File: src/rtl/easyaxi_arb_pkg.sv
// Shared helpers for EasyAXI FIFO arbiters: tag/counter widths, entry packing
// and parameter sanity checks.
package easyaxi_arb_pkg;

  // Upper bounds for the generic packing helpers; callers truncate to their width.
  localparam int unsigned MaxSrcW   = 16;
  localparam int unsigned MaxDataW  = 256;
  localparam int unsigned MaxEntryW = MaxSrcW + MaxDataW;

  typedef logic [MaxEntryW-1:0] entry_wide_t;

  // Source tag width for n_src requesters (at least one bit).
  function automatic int unsigned src_tag_w(int unsigned n_src);
    return (n_src <= 1) ? 1 : $clog2(n_src);
  endfunction

  // Occupancy counter width able to hold 0..depth.
  function automatic int unsigned occ_cnt_w(int unsigned depth);
    return $clog2(depth + 1);
  endfunction

  function automatic bit is_pow2(int unsigned v);
    return (v != 0) && ((v & (v - 1)) == 0);
  endfunction

  // All structural parameter relationships the arbiter relies on.
  function automatic bit params_ok(int unsigned n_src, int unsigned data_w,
                                   int unsigned src_w, int unsigned depth,
                                   int unsigned quota, int unsigned cnt_w);
    return (n_src >= 2) && (src_w == src_tag_w(n_src)) && (src_w <= MaxSrcW) &&
           (data_w >= 1) && (data_w <= MaxDataW) && is_pow2(depth) &&
           (quota >= 1) && (quota <= depth) && (cnt_w == occ_cnt_w(depth));
  endfunction

  function automatic entry_wide_t data_mask(int unsigned data_w);
    return (entry_wide_t'(1) << data_w) - entry_wide_t'(1);
  endfunction

  // Entry layout is {src_tag, payload} with the payload in the low data_w bits.
  function automatic entry_wide_t pack_entry(int unsigned data_w, entry_wide_t src,
                                             entry_wide_t data);
    return (src << data_w) | (data & data_mask(data_w));
  endfunction

  function automatic entry_wide_t unpack_data(int unsigned data_w, entry_wide_t entry);
    return entry & data_mask(data_w);
  endfunction

  function automatic entry_wide_t unpack_src(int unsigned data_w, entry_wide_t entry);
    return entry >> data_w;
  endfunction

endpackage

File: src/rtl/easyaxi_rr_picker.sv
// Combinational round-robin find-first: scans ptr+1, ptr+2, ... (mod N) and
// grants the first requesting index.
module easyaxi_rr_picker #(
  parameter int unsigned N    = 4,
  parameter int unsigned IdxW = 2
) (
  input  logic [N-1:0]    req_i,
  input  logic [IdxW-1:0] ptr_i,
  output logic [N-1:0]    gnt_o,
  output logic [IdxW-1:0] idx_o,
  output logic            any_o
);

  // Rotating priority scan starting just after the last winner.
  always_comb begin
    int unsigned     cand;
    logic [IdxW-1:0] cand_idx;
    gnt_o    = '0;
    idx_o    = '0;
    any_o    = 1'b0;
    cand     = 0;
    cand_idx = '0;
    for (int unsigned off = 1; off <= N; off++) begin
      cand     = (32'(ptr_i) + off) % N;
      cand_idx = IdxW'(cand);
      if (!any_o && req_i[cand_idx]) begin
        any_o           = 1'b1;
        gnt_o[cand_idx] = 1'b1;
        idx_o           = cand_idx;
      end
    end
  end

endmodule

File: src/rtl/easyaxi_fifo_wr_arb.sv
// Round-robin write arbiter and per-source occupancy controller for one shared
// EasyAXI FIFO. Granted data is tagged with its source and pushed the same
// cycle; the FIFO head drains to a single valid/ready master.
module easyaxi_fifo_wr_arb
  import easyaxi_arb_pkg::*;
#(
  parameter int unsigned N_SRC      = 4,
  parameter int unsigned DATA_WIDTH = 8,
  parameter int unsigned SRC_W      = 2,
  parameter int unsigned DEPTH      = 16,
  parameter int unsigned QUOTA      = 4,
  parameter int unsigned CNT_W      = 5
) (
  input  logic                        clk,
  input  logic                        rst,
  input  logic [N_SRC-1:0]            s_valid,
  output logic [N_SRC-1:0]            s_ready,
  input  logic [N_SRC*DATA_WIDTH-1:0] s_data,
  output logic                        fifo_wr,
  output logic [SRC_W+DATA_WIDTH-1:0] fifo_wdata,
  input  logic                        fifo_full,
  input  logic                        fifo_empty,
  output logic                        fifo_rd,
  input  logic [SRC_W+DATA_WIDTH-1:0] fifo_rdata,
  output logic                        m_valid,
  input  logic                        m_ready,
  output logic [DATA_WIDTH-1:0]       m_data,
  output logic [SRC_W-1:0]            m_src,
  output logic [N_SRC*CNT_W-1:0]      src_cnt
);

  localparam int unsigned EntryW = SRC_W + DATA_WIDTH;

  if (!params_ok(N_SRC, DATA_WIDTH, SRC_W, DEPTH, QUOTA, CNT_W)) begin : g_param_err
    $error("easyaxi_fifo_wr_arb: inconsistent parameters");
  end

  logic [N_SRC-1:0]      below_quota;
  logic [N_SRC-1:0]      elig;
  logic [N_SRC-1:0]      gnt;
  logic [SRC_W-1:0]      grant_idx;
  logic                  grant_any;
  logic [DATA_WIDTH-1:0] grant_data;
  logic [SRC_W-1:0]      rr_ptr_q, rr_ptr_d;
  logic [CNT_W-1:0]      cnt_q [N_SRC];
  logic [CNT_W-1:0]      cnt_d [N_SRC];
  logic [N_SRC-1:0]      push_vec;
  logic [N_SRC-1:0]      pop_vec;

  // Eligibility: valid, room in the FIFO (a same-cycle pop does not help), under quota.
  always_comb begin
    below_quota = '0;
    for (int i = 0; i < N_SRC; i++) begin
      below_quota[i] = (cnt_q[i] < CNT_W'(QUOTA));
    end
    elig = s_valid & below_quota & {N_SRC{~fifo_full & ~rst}};
  end

  easyaxi_rr_picker #(
    .N    (N_SRC),
    .IdxW (SRC_W)
  ) u_picker (
    .req_i (elig),
    .ptr_i (rr_ptr_q),
    .gnt_o (gnt),
    .idx_o (grant_idx),
    .any_o (grant_any)
  );

  // Write side: handshake and push happen in the same cycle.
  always_comb begin
    s_ready    = gnt;
    fifo_wr    = grant_any;
    grant_data = s_data[grant_idx*DATA_WIDTH +: DATA_WIDTH];
    fifo_wdata = EntryW'(pack_entry(DATA_WIDTH, entry_wide_t'(grant_idx),
                                    entry_wide_t'(grant_data)));
  end

  // Read side: head entry is presented directly; pop on handshake only.
  always_comb begin
    m_valid = ~fifo_empty & ~rst;
    fifo_rd = m_valid & m_ready;
    m_data  = DATA_WIDTH'(unpack_data(DATA_WIDTH, entry_wide_t'(fifo_rdata)));
    m_src   = SRC_W'(unpack_src(DATA_WIDTH, entry_wide_t'(fifo_rdata)));
  end

  // Per-source push/pop events and next-state counters and pointer.
  always_comb begin
    push_vec = gnt;
    pop_vec  = '0;
    rr_ptr_d = fifo_wr ? grant_idx : rr_ptr_q;
    for (int i = 0; i < N_SRC; i++) begin
      pop_vec[i] = fifo_rd && (m_src == SRC_W'(i));
      case ({push_vec[i], pop_vec[i]})
        2'b10:   cnt_d[i] = cnt_q[i] + CNT_W'(1);
        2'b01:   cnt_d[i] = cnt_q[i] - CNT_W'(1);
        default: cnt_d[i] = cnt_q[i];
      endcase
    end
  end

  // State registers; the pointer resets to the last index so source 0 wins first.
  always_ff @(posedge clk or posedge rst) begin
    if (rst) begin
      rr_ptr_q <= SRC_W'(N_SRC - 1);
      cnt_q    <= '{default: '0};
    end else begin
      rr_ptr_q <= rr_ptr_d;
      cnt_q    <= cnt_d;
      for (int i = 0; i < N_SRC; i++) begin
        if (pop_vec[i] && !push_vec[i]) begin
          assert (cnt_q[i] != '0)
            else $error("easyaxi_fifo_wr_arb: occupancy underflow on source %0d", i);
        end
        if (push_vec[i] && !pop_vec[i]) begin
          assert (cnt_q[i] < CNT_W'(QUOTA))
            else $error("easyaxi_fifo_wr_arb: quota overflow on source %0d", i);
        end
      end
    end
  end

  // Flatten counters for observation.
  always_comb begin
    src_cnt = '0;
    for (int i = 0; i < N_SRC; i++) begin
      src_cnt[i*CNT_W +: CNT_W] = cnt_q[i];
    end
  end

endmodule

File: config.mk
export PLATFORM = asap7
export DESIGN_NAME = easyaxi_fifo_wr_arb
export DESIGN_NICKNAME = d
export VERILOG_FILES = /design/src/rtl/easyaxi_arb_pkg.sv /design/src/rtl/easyaxi_rr_picker.sv /design/src/rtl/easyaxi_fifo_wr_arb.sv
export SDC_FILE = /design/constraint.sdc
export NUM_CORES = 1
export LEC_CHECK = 0
export BUFFER_PORTS_ARGS = -buffer_cell BUFx2_ASAP7_75t_R
export CAP_MARGIN = 20
export CORE_ASPECT_RATIO = 1.25
export CORE_UTILIZATION = 50
export CORNER = BC
export DETAILED_ROUTE_END_ITERATION = 7
export PLACE_DENSITY = 0.82
export SKIP_LAST_GASP = 1
export SLEW_MARGIN = 15
export SYNTH_ARGS = -nofsm -noshare
export SYNTH_HDL_FRONTEND = slang
export SYNTH_SLANG_ARGS = --single-unit
File: constraint.sdc
# times in ps, capacitances in fF
create_clock -name clk -period 390 [get_ports clk]
set_input_delay 19.5 -clock clk [delete_from_list [all_inputs] [get_ports clk]]
set_output_delay 19.5 -clock clk [all_outputs]
set_load 1 [all_outputs]
==> summary.txt, run 1 <==
Job
  • Total of max-cap violations: 0

Floorplanning
  • Die H: 10.6 um
  • Die X: 8.91 um
  • Die ar.: 94.7 um2
  • Initial core utilization: 51.9%
  • Core area: 57.4 um2
  • Row count: 31
  • Top Ports: 98

Timing
  • Fin crit share: 87.2%
  • Post-route setup TNS: 0 ps
  • Worst Skew: 3.98 ps
  • Final Slew Violations: 0
  • Achievable Freq: 2940 MHz
  • RSZ-0062 raised after global routing: false
  • Worst-Margin Slew: 145 ps
  • Max transition margin: 54.6%
  • Final Critical Period: 340 ps
  • # setup viols final: 0
  • Hold Violations, Final: 0

Route
  • M4 WL post-DR: 51 um
  • Vias: 2,428
  • Top Layer Used: M5
  • Routed Antenna Nets: 0
  • Final WL: 607 um
  • M3 WL: 314 um
  • DRC violation count after routing: 0
  • Vias per std cell: 6.23
  • First-pass DRT Iterations: 2
  • DRT M2 WL: 197 um
  • Iter 0 DRT Violations: 62
  • Routed WL per cell: 1.56 um

Global routing
  • First-pass GRT wire length: 1020 um
  • Vias in the first global route: 2,422
  • GRT Resource Usage Total: 8.26%
  • Grt total ovfl: 0
  • Maximum number of pins on one net before global-route repair: 23

Pwr
  • Power density over the cells: 13,500 nW/um2
  • LEAKAGE: 22.8 nW
  • Peak supply drop: 2.60 mV

Critical path
  • WS Path Type: reg2out
  • CP endpoint kind: output pin
  • R2r worst-path depth: 10
  • Setup crit start kind: flop
  • FF-to-FF End: src_cnt[13]$_DFFE_PP0P_
  • Worst EP required: 371 ps
  • Reg-to-Reg Start: rr_ptr_q[1]$_DFFE_PP1P_
  • Worst Setup SP: src_cnt[7]$_DFFE_PP0P_
  • CP Max Fanout: 18
  • Flop-to-flop setup slack: 81 ps
  • Critical Path End: fifo_wdata[5]
  • Crit path DAT: 321 ps

Clock tree
  • Longest Clk Path Bufs: 2
  • Clock buffer count from CTS: 3
  • Root buf cell: BUFx2
  • Post-CTS setup buffers: 0
  • Htree depth: 1
  • Clk slew on worst S/H paths: 30 ps
  • Worst skew pair latency: 37 ps
  • Clock Sinks: 22
  • TritonCTS clock tree: built
  • Hold buffer count at CTS: 0
  • Post-CTS Resized: 0

Synthesis
  • Mapped Cells: 240
  • Register area share after synthesis: 28.0%
  • Asr flop ratio synth: 100%
  • Post-synth top flop: DFFASRHQNx1
  • Synthesized area per cell: 0.124 um2
  • FF+latch count, synth: 22
  • Yosys warns: 1
  • Synth cell types: 38
  • Synthesized cell area: 29.8 um2

Worst hold path
  • Min-delay worst type: in2async

Cells and area
  • Fin area: 36.9 um2
  • Area delta synth->final: 24.0%
  • Multi-input logic area: 17.9 um2
  • Seq. cell area: 8.34 um2
  • Share of post-route cells with drive strength above 1: 43.9%
  • Filler cells: 322
  • Antenna cells: 0
  • Final nets: 387

Place
  • Post-detail-place hpwl: 516 um
  • Placement-stage cell area: 36.7 um2
  • Final GP Congestion: 0.562
  • Buffers on Ports: 81

Outcome
  • Outcome: complete, no violations
[area by class of cell]
type,instances,share of cell area [%]
inverters,36,4.46
multi-input cells,162,48.5
flip-flops and latches,22,22.6
clock buffers,3,0.592
tie cells,22,2.60
repair buffers,82,16.2
well taps,62,4.89
clock inverters,1,0.197
[report_power, final]
| part | leakage, nW | total (mW) | switching [mW] | internal (mW) |
|---|---|---|---|---|
| combinational | 19.9 | 0.262 | 0.125 | 0.137 |
| clock | 0.179 | 0.0398 | 0.0278 | 0.0120 |
| sequential | 2.69 | 0.197 | 0.0484 | 0.148 |
| total | 22.8 | 0.498 | 0.201 | 0.297 |
[worst min-delay path by stage]
stage	from	endpoint	slack (ps)	depth (start not counted)
floorplan	rst	src_cnt[0]$_DFFE_PP0P_	37	1
global placement	src_cnt[6]$_DFFE_PP0P_	src_cnt[6]$_DFFE_PP0P_	39	1
detailed placement	fifo_rdata[4]	m_data[4]	39	0
CTS	rst	src_cnt[17]$_DFFE_PP0P_	22	2
global route	rst	src_cnt[15]$_DFFE_PP0P_	22	2
finish	rst	src_cnt[15]$_DFFE_PP0P_	21	2
[worst max-delay path: stages, from the launching register on]
cell         delay (ps)
DFFASRHQNx1          55
AND4x2               39
AND2x2               22
AO32x1               19
AO21x1               50
INVx3                30
AND3x1               19
OR4x2                30
BUFx2                15
[placed cells by master (no fill, tap or decap), types with 2 or more instances in the layout]
master | netlist | final
AND2x2 | 9 | 9
AND3x1 | 41 | 41
AND4x1 | 6 | 6
AND4x2 | 5 | 5
AO21x1 | 7 | 7
AO31x2 | 2 | 2
AOI21x1 | 7 | 7
BUFx2 | 12 | 84
DFFASRHQNx1 | 22 | 22
FAx1 | 7 | 7
INVx1 | 34 | 34
INVx3 | 1 | 2
NAND2x1 | 15 | 15
NOR2x1 | 3 | 3
OA211x2 | 2 | 2
OA21x2 | 9 | 9
OAI21x1 | 3 | 3
OR3x1 | 9 | 9
OR4x2 | 9 | 9
TIEHIx1 | 1 | 22
XNOR2x2 | 15 | 15
[registers in the layout (all words and copies together) (netlist names)]
| name | flops |
|---|---|
| src_cnt | 20 |
| rr_ptr_q | 2 |
[metal layers]
metal	vias to the layer above	global-route usage [%]
M7	-	0
M5	0	3.53
M3	134	17.8
M6	0	0
M4	70	2.61
M2	1275	16.2
M1	949	-
[per-stage QoR]
step	instances	setup WS (ps)	total power [mW]	util (%)	hold slack, ps
after floorplan	261	103	0.401	-	36.7
after global placement	386	89.3	0.459	63.9	39.0
after detailed placement	386	84.0	0.464	63.9	39.0
after CTS	390	50.5	0.502	64.4	21.7
after global routing	390	37.7	0.519	64.4	21.8
final	390	49.9	0.498	64.4	21.1
[cells in the mapped netlist (2+ instances only)]
cell type    count  area share [%]
AND2x2           9             2.6
AND3x1          41              12
AND4x1           6             2.1
AND4x2           5             2.0
AO21x1           7             2.1
AO31x2           2             1.6
AOI21x1          7             2.7
BUFx2           12             2.9
BUFx6f           5             2.4
DFFASRHQNx1     22              28
FAx1             7             4.8
INVx1           34             5.0
NAND2x1         15             4.4
NOR2x1           3            0.88
OA211x2          2            0.78
OA21x2           9             3.1
OAI21x1          3             1.2
OR3x1            9             2.6
OR4x2            9             3.5
XNOR2x2         15             8.1
[cell families after synthesis]
| family | share of synthesized area (%) |
|---|---|
| AND/OR/NAND/NOR | 32.9 |
| other | 0.147 |
| buffers and inverters | 11.8 |
| adder cells (fa/ha/maj) | 4.79 |
| XOR/XNOR | 8.07 |
| flip-flops | 28.0 |
| AO/OA/AOI/OAI | 14.3 |
Power figures use the tool's default switching activity.
==> run 2: changes to the inputs <==
Settings changed: SETUP_SLACK_MARGIN from default to 50.0.
==> run 2 against run 1 <==
  * Total power rose by 0.20%
  * Worst setup slack improved by 26 ps
  * Non-clock buffer count is 3 higher
  * Worst hold slack worse by 0.055 ps
  * Die area stayed put
  * Combinational power about the same
  * Sequential share of layout area down 0.20 points
  * Critical path depth increased by 1
  * Global-route usage unchanged
  * Via count is 2.5% higher
  * Clock skew barely moved
  * Cell area rose by 0.91%
==> summary.txt, run 2 (same netlist as run 1, synthesis figures left out) <==
Outcome
  • Outcome: complete, no violations

Route
  • Vias per std cell: 6.33
  • DRT M2 WL: 197 um
  • M4 WL post-DR: 56 um
  • Routed WL per cell: 1.56 um
  • M3 WL: 317 um
  • First-pass DRT Iterations: 2
  • Routed Antenna Nets: 0
  • DRC violation count after routing: 0
  • Vias: 2,488
  • Iter 0 DRT Violations: 61
  • Final WL: 615 um

Clock tree
  • TritonCTS clock tree: built
  • Clock Sinks: 22
  • Clk slew on worst S/H paths: 30 ps
  • Hold buffer count at CTS: 0
  • Root buf cell: BUFx2
  • Clock buffer count from CTS: 3
  • Worst skew pair latency: 37 ps
  • Htree depth: 1
  • Longest Clk Path Bufs: 2

Pwr
  • Final Power: 499 uW
  • Peak supply drop: 2.60 mV
  • Power density over the cells: 13,400 nW/um2
  • LEAKAGE: 23.5 nW

Critical path
  • FF-to-FF End: src_cnt[13]$_DFFE_PP0P_
  • CP cell instances: INVx1, AND4x2, AO21x2, AOI221x1, BUFx6f, BUFx3, AND3x1, OR4x2, BUFx2
  • Slowest-stage cell, CP: DFFASRHQNx1
  • Flop-to-flop setup slack: 80 ps
  • R2r worst-path depth: 10
  • Buffers and inverters on the worst path: 4
  • CP delay by family, top: buffers and inverters
  • Reg-to-Reg Start: rr_ptr_q[1]$_DFFE_PP1P_
  • Worst path max stage delay: 68 ps
  • Crit path DAT: 295 ps
  • CP Max Fanout: 9
  • WS Path Type: reg2out
  • Setup crit start kind: flop
  • CP endpoint kind: output pin
  • Worst EP required: 371 ps

Global routing
  • GRT Resource Usage Total: 8.26%
  • Grt total ovfl: 0
  • First-pass GRT wire length: 1020 um
  • Maximum number of pins on one net before global-route repair: 23
  • Vias in the first global route: 2,422

Cells and area
  • Max reg flops: 20
  • Multi-input logic area: 17.9 um2
  • Area delta synth->final: 25.1%
  • Leading cell types in the layout, fill and taps excluded: 84 x BUFx2, 41 x AND3x1, 34 x INVx1
  • Antenna cells: 0
  • Share of post-route cells with drive strength above 1: 44.7%
  • Commonest non-fill, non-tap cell in the layout: BUFx2
  • Filler cells: 323
  • Final core utilization: 64.9%
  • Seq. cell area: 8.34 um2
  • Final nets: 390

Timing
  • Max transition margin: 54.6%
  • Final Slew Violations: 0
  • Worst-Margin Slew: 145 ps
  • # setup viols final: 0
  • Final Critical Period: 314 ps
  • Post-route setup TNS: 0 ps
  • Final setup margin: 75.8 ps
  • Fin crit share: 80.6%
  • RSZ-0062 raised after global routing: false
  • Hold Violations, Final: 0
  • Worst Skew: 4.01 ps
  • Achievable Freq: 3180 MHz

Place
  • Buffers on Ports: 81
  • Post-detail-place hpwl: 516 um
  • Pre-CTS setup slack: 84.0 ps
  • Final GP Congestion: 0.562

Floorplanning
  • Initial core utilization: 51.9%
  • Row count: 31
  • Core area: 57.4 um2
  • Die X: 8.91 um
  • Die H: 10.6 um
  • Die ar.: 94.7 um2
  • Top Ports: 98

Worst hold path
  • Min-delay worst type: in2async

Job
  • Total of max-cap violations: 0
-- run 2: cell type report --
class / instances / share of cell area [%]
Sequential cell: 22 / 22.4
Inverter: 36 / 4.42
Multi-Input combinational cell: 162 / 48.1
Tap cell: 62 / 4.85
Timing Repair Buffer: 85 / 16.9
Tie cell: 22 / 2.58
Clock inverter: 1 / 0.196
Clock buffer: 3 / 0.587
-- run 2: worst max path at each step --
stage / startpoint / to / slack (ps) / depth (start not counted)
finish: rr_ptr_q[1]$_DFFE_PP1P_ / fifo_wdata[5] / 76 / 9
CTS: src_cnt[7]$_DFFE_PP0P_ / fifo_wdata[5] / 50 / 8
detailed placement: rr_ptr_q[1]$_DFFE_PP1P_ / src_cnt[13]$_DFFE_PP0P_ / 84 / 10
floorplan: src_cnt[18]$_DFFE_PP0P_ / src_cnt[3]$_DFFE_PP0P_ / 103 / 11
global route: rr_ptr_q[1]$_DFFE_PP1P_ / fifo_wdata[5] / 67 / 9
global placement: rr_ptr_q[1]$_DFFE_PP1P_ / src_cnt[13]$_DFFE_PP0P_ / 89 / 10
-- run 2: through the flow --
stage | instance area, um2 | hold slack [ps] | cells
final | 37.3 | 21.1 | 393
after global routing | 37.3 | 21.8 | 393
after CTS | 36.9 | 21.7 | 390
after detailed placement | 36.7 | 39.0 | 386
after global placement | 36.7 | 39.0 | 386
after floorplan | 30.7 | 36.7 | 261
-- run 2: what timing repair did --
item	CTS	global route
setup buffers	0	3
setup endpoints to repair	0	8
resized for setup	0	1
endpoints found under the hold margin	0	0
-- run 2: routing by layer --
metal / share of wire (%) / GRT usage (%) / vias up
M5: 7.2 / 3.53 / 0
M3: 52 / 17.8 / 153
M7: 0 / 0 / -
M6: 0 / 0 / 0
M2: 32 / 16.2 / 1310
M1: - / - / 955
M4: 9.1 / 2.61 / 70
-- run 2: report_power, final --
part | total [mW] | internal (mW) | switching, mW
clock network | 0.0396 | 0.0120 | 0.0276
registers | 0.197 | 0.148 | 0.0485
logic | 0.263 | 0.138 | 0.125
total | 0.499 | 0.298 | 0.201
==> run 3: changes to the inputs <==
Settings changed: CORE_UTILIZATION 50 to 45, PLACE_DENSITY 0.82 to 0.78.
Clock period 390 ps to 280 ps, I/O delays scaled along.
==> run 3 against run 2 <==
  * The run now ends with setup timing unresolved
  * Utilization increased by 1.7 points
  * Die area increased by 8.8%
  * Combinational power increased by 84%
  * Clock skew decreased by 1.2 ps
  * Non-clock buffer count increased by 49
  * Register-to-register slack got worse by 76 ps
  * Worst hold slack got worse by 3.5 ps
  * Via count increased by 6.7%
  * Critical path depth increased by 1
  * Worst setup slack got worse by 77 ps
  * Critical endpoint is now fifo_wdata[1]
  * Largest cell class unchanged
  * Largest power group unchanged
  * Highest routed layer unchanged
==> summary.txt, run 3 (same netlist as run 1, synthesis figures left out) <==
Clock tree
  • Longest Clk Path Bufs: 2
  • TritonCTS clock tree: built
  • Htree depth: 1
  • Root buf cell: BUFx2
  • Worst skew pair latency: 35 ps
  • Clock Sinks: 22
  • Hold buffer count at CTS: 0
  • Clk slew on worst S/H paths: 26 ps
  • Clock buffer count from CTS: 3

Global routing
  • First-pass GRT wire length: 1120 um
  • Grt total ovfl: 0
  • Vias in the first global route: 2,655
  • Maximum number of pins on one net before global-route repair: 23
  • GRT Resource Usage Total: 8.31%

Route
  • Iter 0 DRT Violations: 32
  • Routed Antenna Nets: 0
  • DRC violation count after routing: 0
  • Vias: 2,654
  • First-pass DRT Iterations: 3
  • M3 WL: 365 um
  • M4 WL post-DR: 75 um
  • DRT M2 WL: 224 um
  • Routed WL per cell: 1.57 um
  • Vias per std cell: 5.94
  • Final WL: 702 um

Timing
  • Worst Skew: 2.78 ps
  • Fin crit share: 101%
  • Final setup margin: -1.68 ps
  • Worst-Margin Slew: 145 ps
  • Final Critical Period: 282 ps
  • RSZ-0062 raised after global routing: true
  • Max transition margin: 54.7%
  • Hold Violations, Final: 0
  • # setup viols final: 6
  • Final Slew Violations: 0
  • Achievable Freq: 3550 MHz

Floorplanning
  • Row count: 33
  • Top Ports: 98
  • Die X: 9.28 um
  • Die H: 11.1 um
  • Die ar.: 103 um2
  • Core area: 64.5 um2
  • Initial core utilization: 46.2%

Place
  • Post-detail-place hpwl: 546 um
  • Pre-CTS setup slack: 0.724 ps
  • Buffers on Ports: 81
  • Final GP Congestion: 0.560
  • Placement-stage cell area: 39.3 um2

Outcome
  • Outcome: finished with violations
  • Failing checks: setup timing

Cells and area
  • Fin area: 43.0 um2
  • Share of post-route cells with drive strength above 1: 53.5%
  • Antenna cells: 0
  • Area delta synth->final: 44.2%
  • Leading cell types in the layout, fill and taps excluded: 76 x BUFx2, 49 x BUFx3, 41 x AND3x1
  • Max reg flops: 20
  • Commonest non-fill, non-tap cell in the layout: BUFx2
  • Final nets: 441

Pwr
  • LEAKAGE: 31.0 nW
  • Final Power: 781 uW
  • Power density over the cells: 18,200 nW/um2
  • Peak supply drop: 3.28 mV

Worst hold path
  • Min-delay worst type: in2async

Critical path
  • Crit path DAT: 268 ps
  • Reg-to-Reg Start: src_cnt[19]$_DFFE_PP0P_
  • Worst Setup SP: src_cnt[13]$_DFFE_PP0P_
  • Worst EP required: 266 ps
  • WS Path Type: reg2out
  • Setup crit start kind: flop
  • CP endpoint kind: output pin
  • CP Max Fanout: 9

Job
  • Total of max-cap violations: 0
## run 3: path summary, 6_finish.rpt
| path | endpoint | slack [ps] | depth (start not counted) |
|---|---|---|---|
| max in group asynchronous | rr_ptr_q[0]$_DFFE_PP1P_ | 208 | 2 |
| setup / recovery | fifo_wdata[1] | -2 | 10 |
| hold / removal | src_cnt[19]$_DFFE_PP0P_ | 18 | 2 |
| min in group clk | src_cnt[16]$_DFFE_PP0P_ | 28 | 5 |
| hold reg to reg | src_cnt[6]$_DFFE_PP0P_ | 41 | 1 |
| setup reg to reg | src_cnt[8]$_DFFE_PP0P_ | 4 | 11 |
## run 3: layer usage
layer  vias up  global-route usage, %  part of all wire [%]
M3         170                   18.2                    52
M6           0                      0                     0
M1        1056                      -                     -
M2        1378                   14.8                    32
M4          50                   3.96                    11
M5           0                   3.42                   5.1
M7           -                      0                     0
## run 3: final cells by class
class                   instances  area, um2
clock buffers                   3      0.219
fillers                       368       21.5
inverters                      36       1.79
multi-input cells             162       18.2
flip-flops and latches         22       8.34
well taps                      66       1.92
tie cells                      22      0.962
repair buffers                134       11.3
repair inverters                2      0.233
## run 3: critical path, cell delays in order, from the launching register on
cell and delay [ps]:
DFFASRHQNx1 48, AND4x2 30, NAND2x1 9, BUFx3 16, AO21x1 16, AOI221x1 21
BUFx6f 22, INVx8 8, AND3x1 14, OR4x2 30, BUFx2 15
## run 3: per-stage QoR
step           setup TNS (ps)  utilization [%]  instances  hold WS [ps]
4_1_cts                -0.372             64.9        438          17.4
5_1_grt                 -75.4             66.6        447          19.3
6_report                -5.10             66.6        447          17.6
3_3_place_gp                0             60.9        414          28.0
3_5_place_dp                0             60.9        414          28.0
2_1_floorplan           -1.27                -        261          31.2
## run 3: power by group
part | leakage (nW) | internal (mW) | switching (mW)
registers | 2.69 | 0.205 | 0.0423
clock network | 0.130 | 0.0147 | 0.0344
logic | 28.1 | 0.265 | 0.220
## run 3: timing repair
item | 4_1_cts | 5_1_grt
setup endpoints to repair | 21 | 27
gates cloned | 4 | 0
pin swaps | 17 | 25
setup buffers | 17 | 9
gates resized for setup | 24 | 13
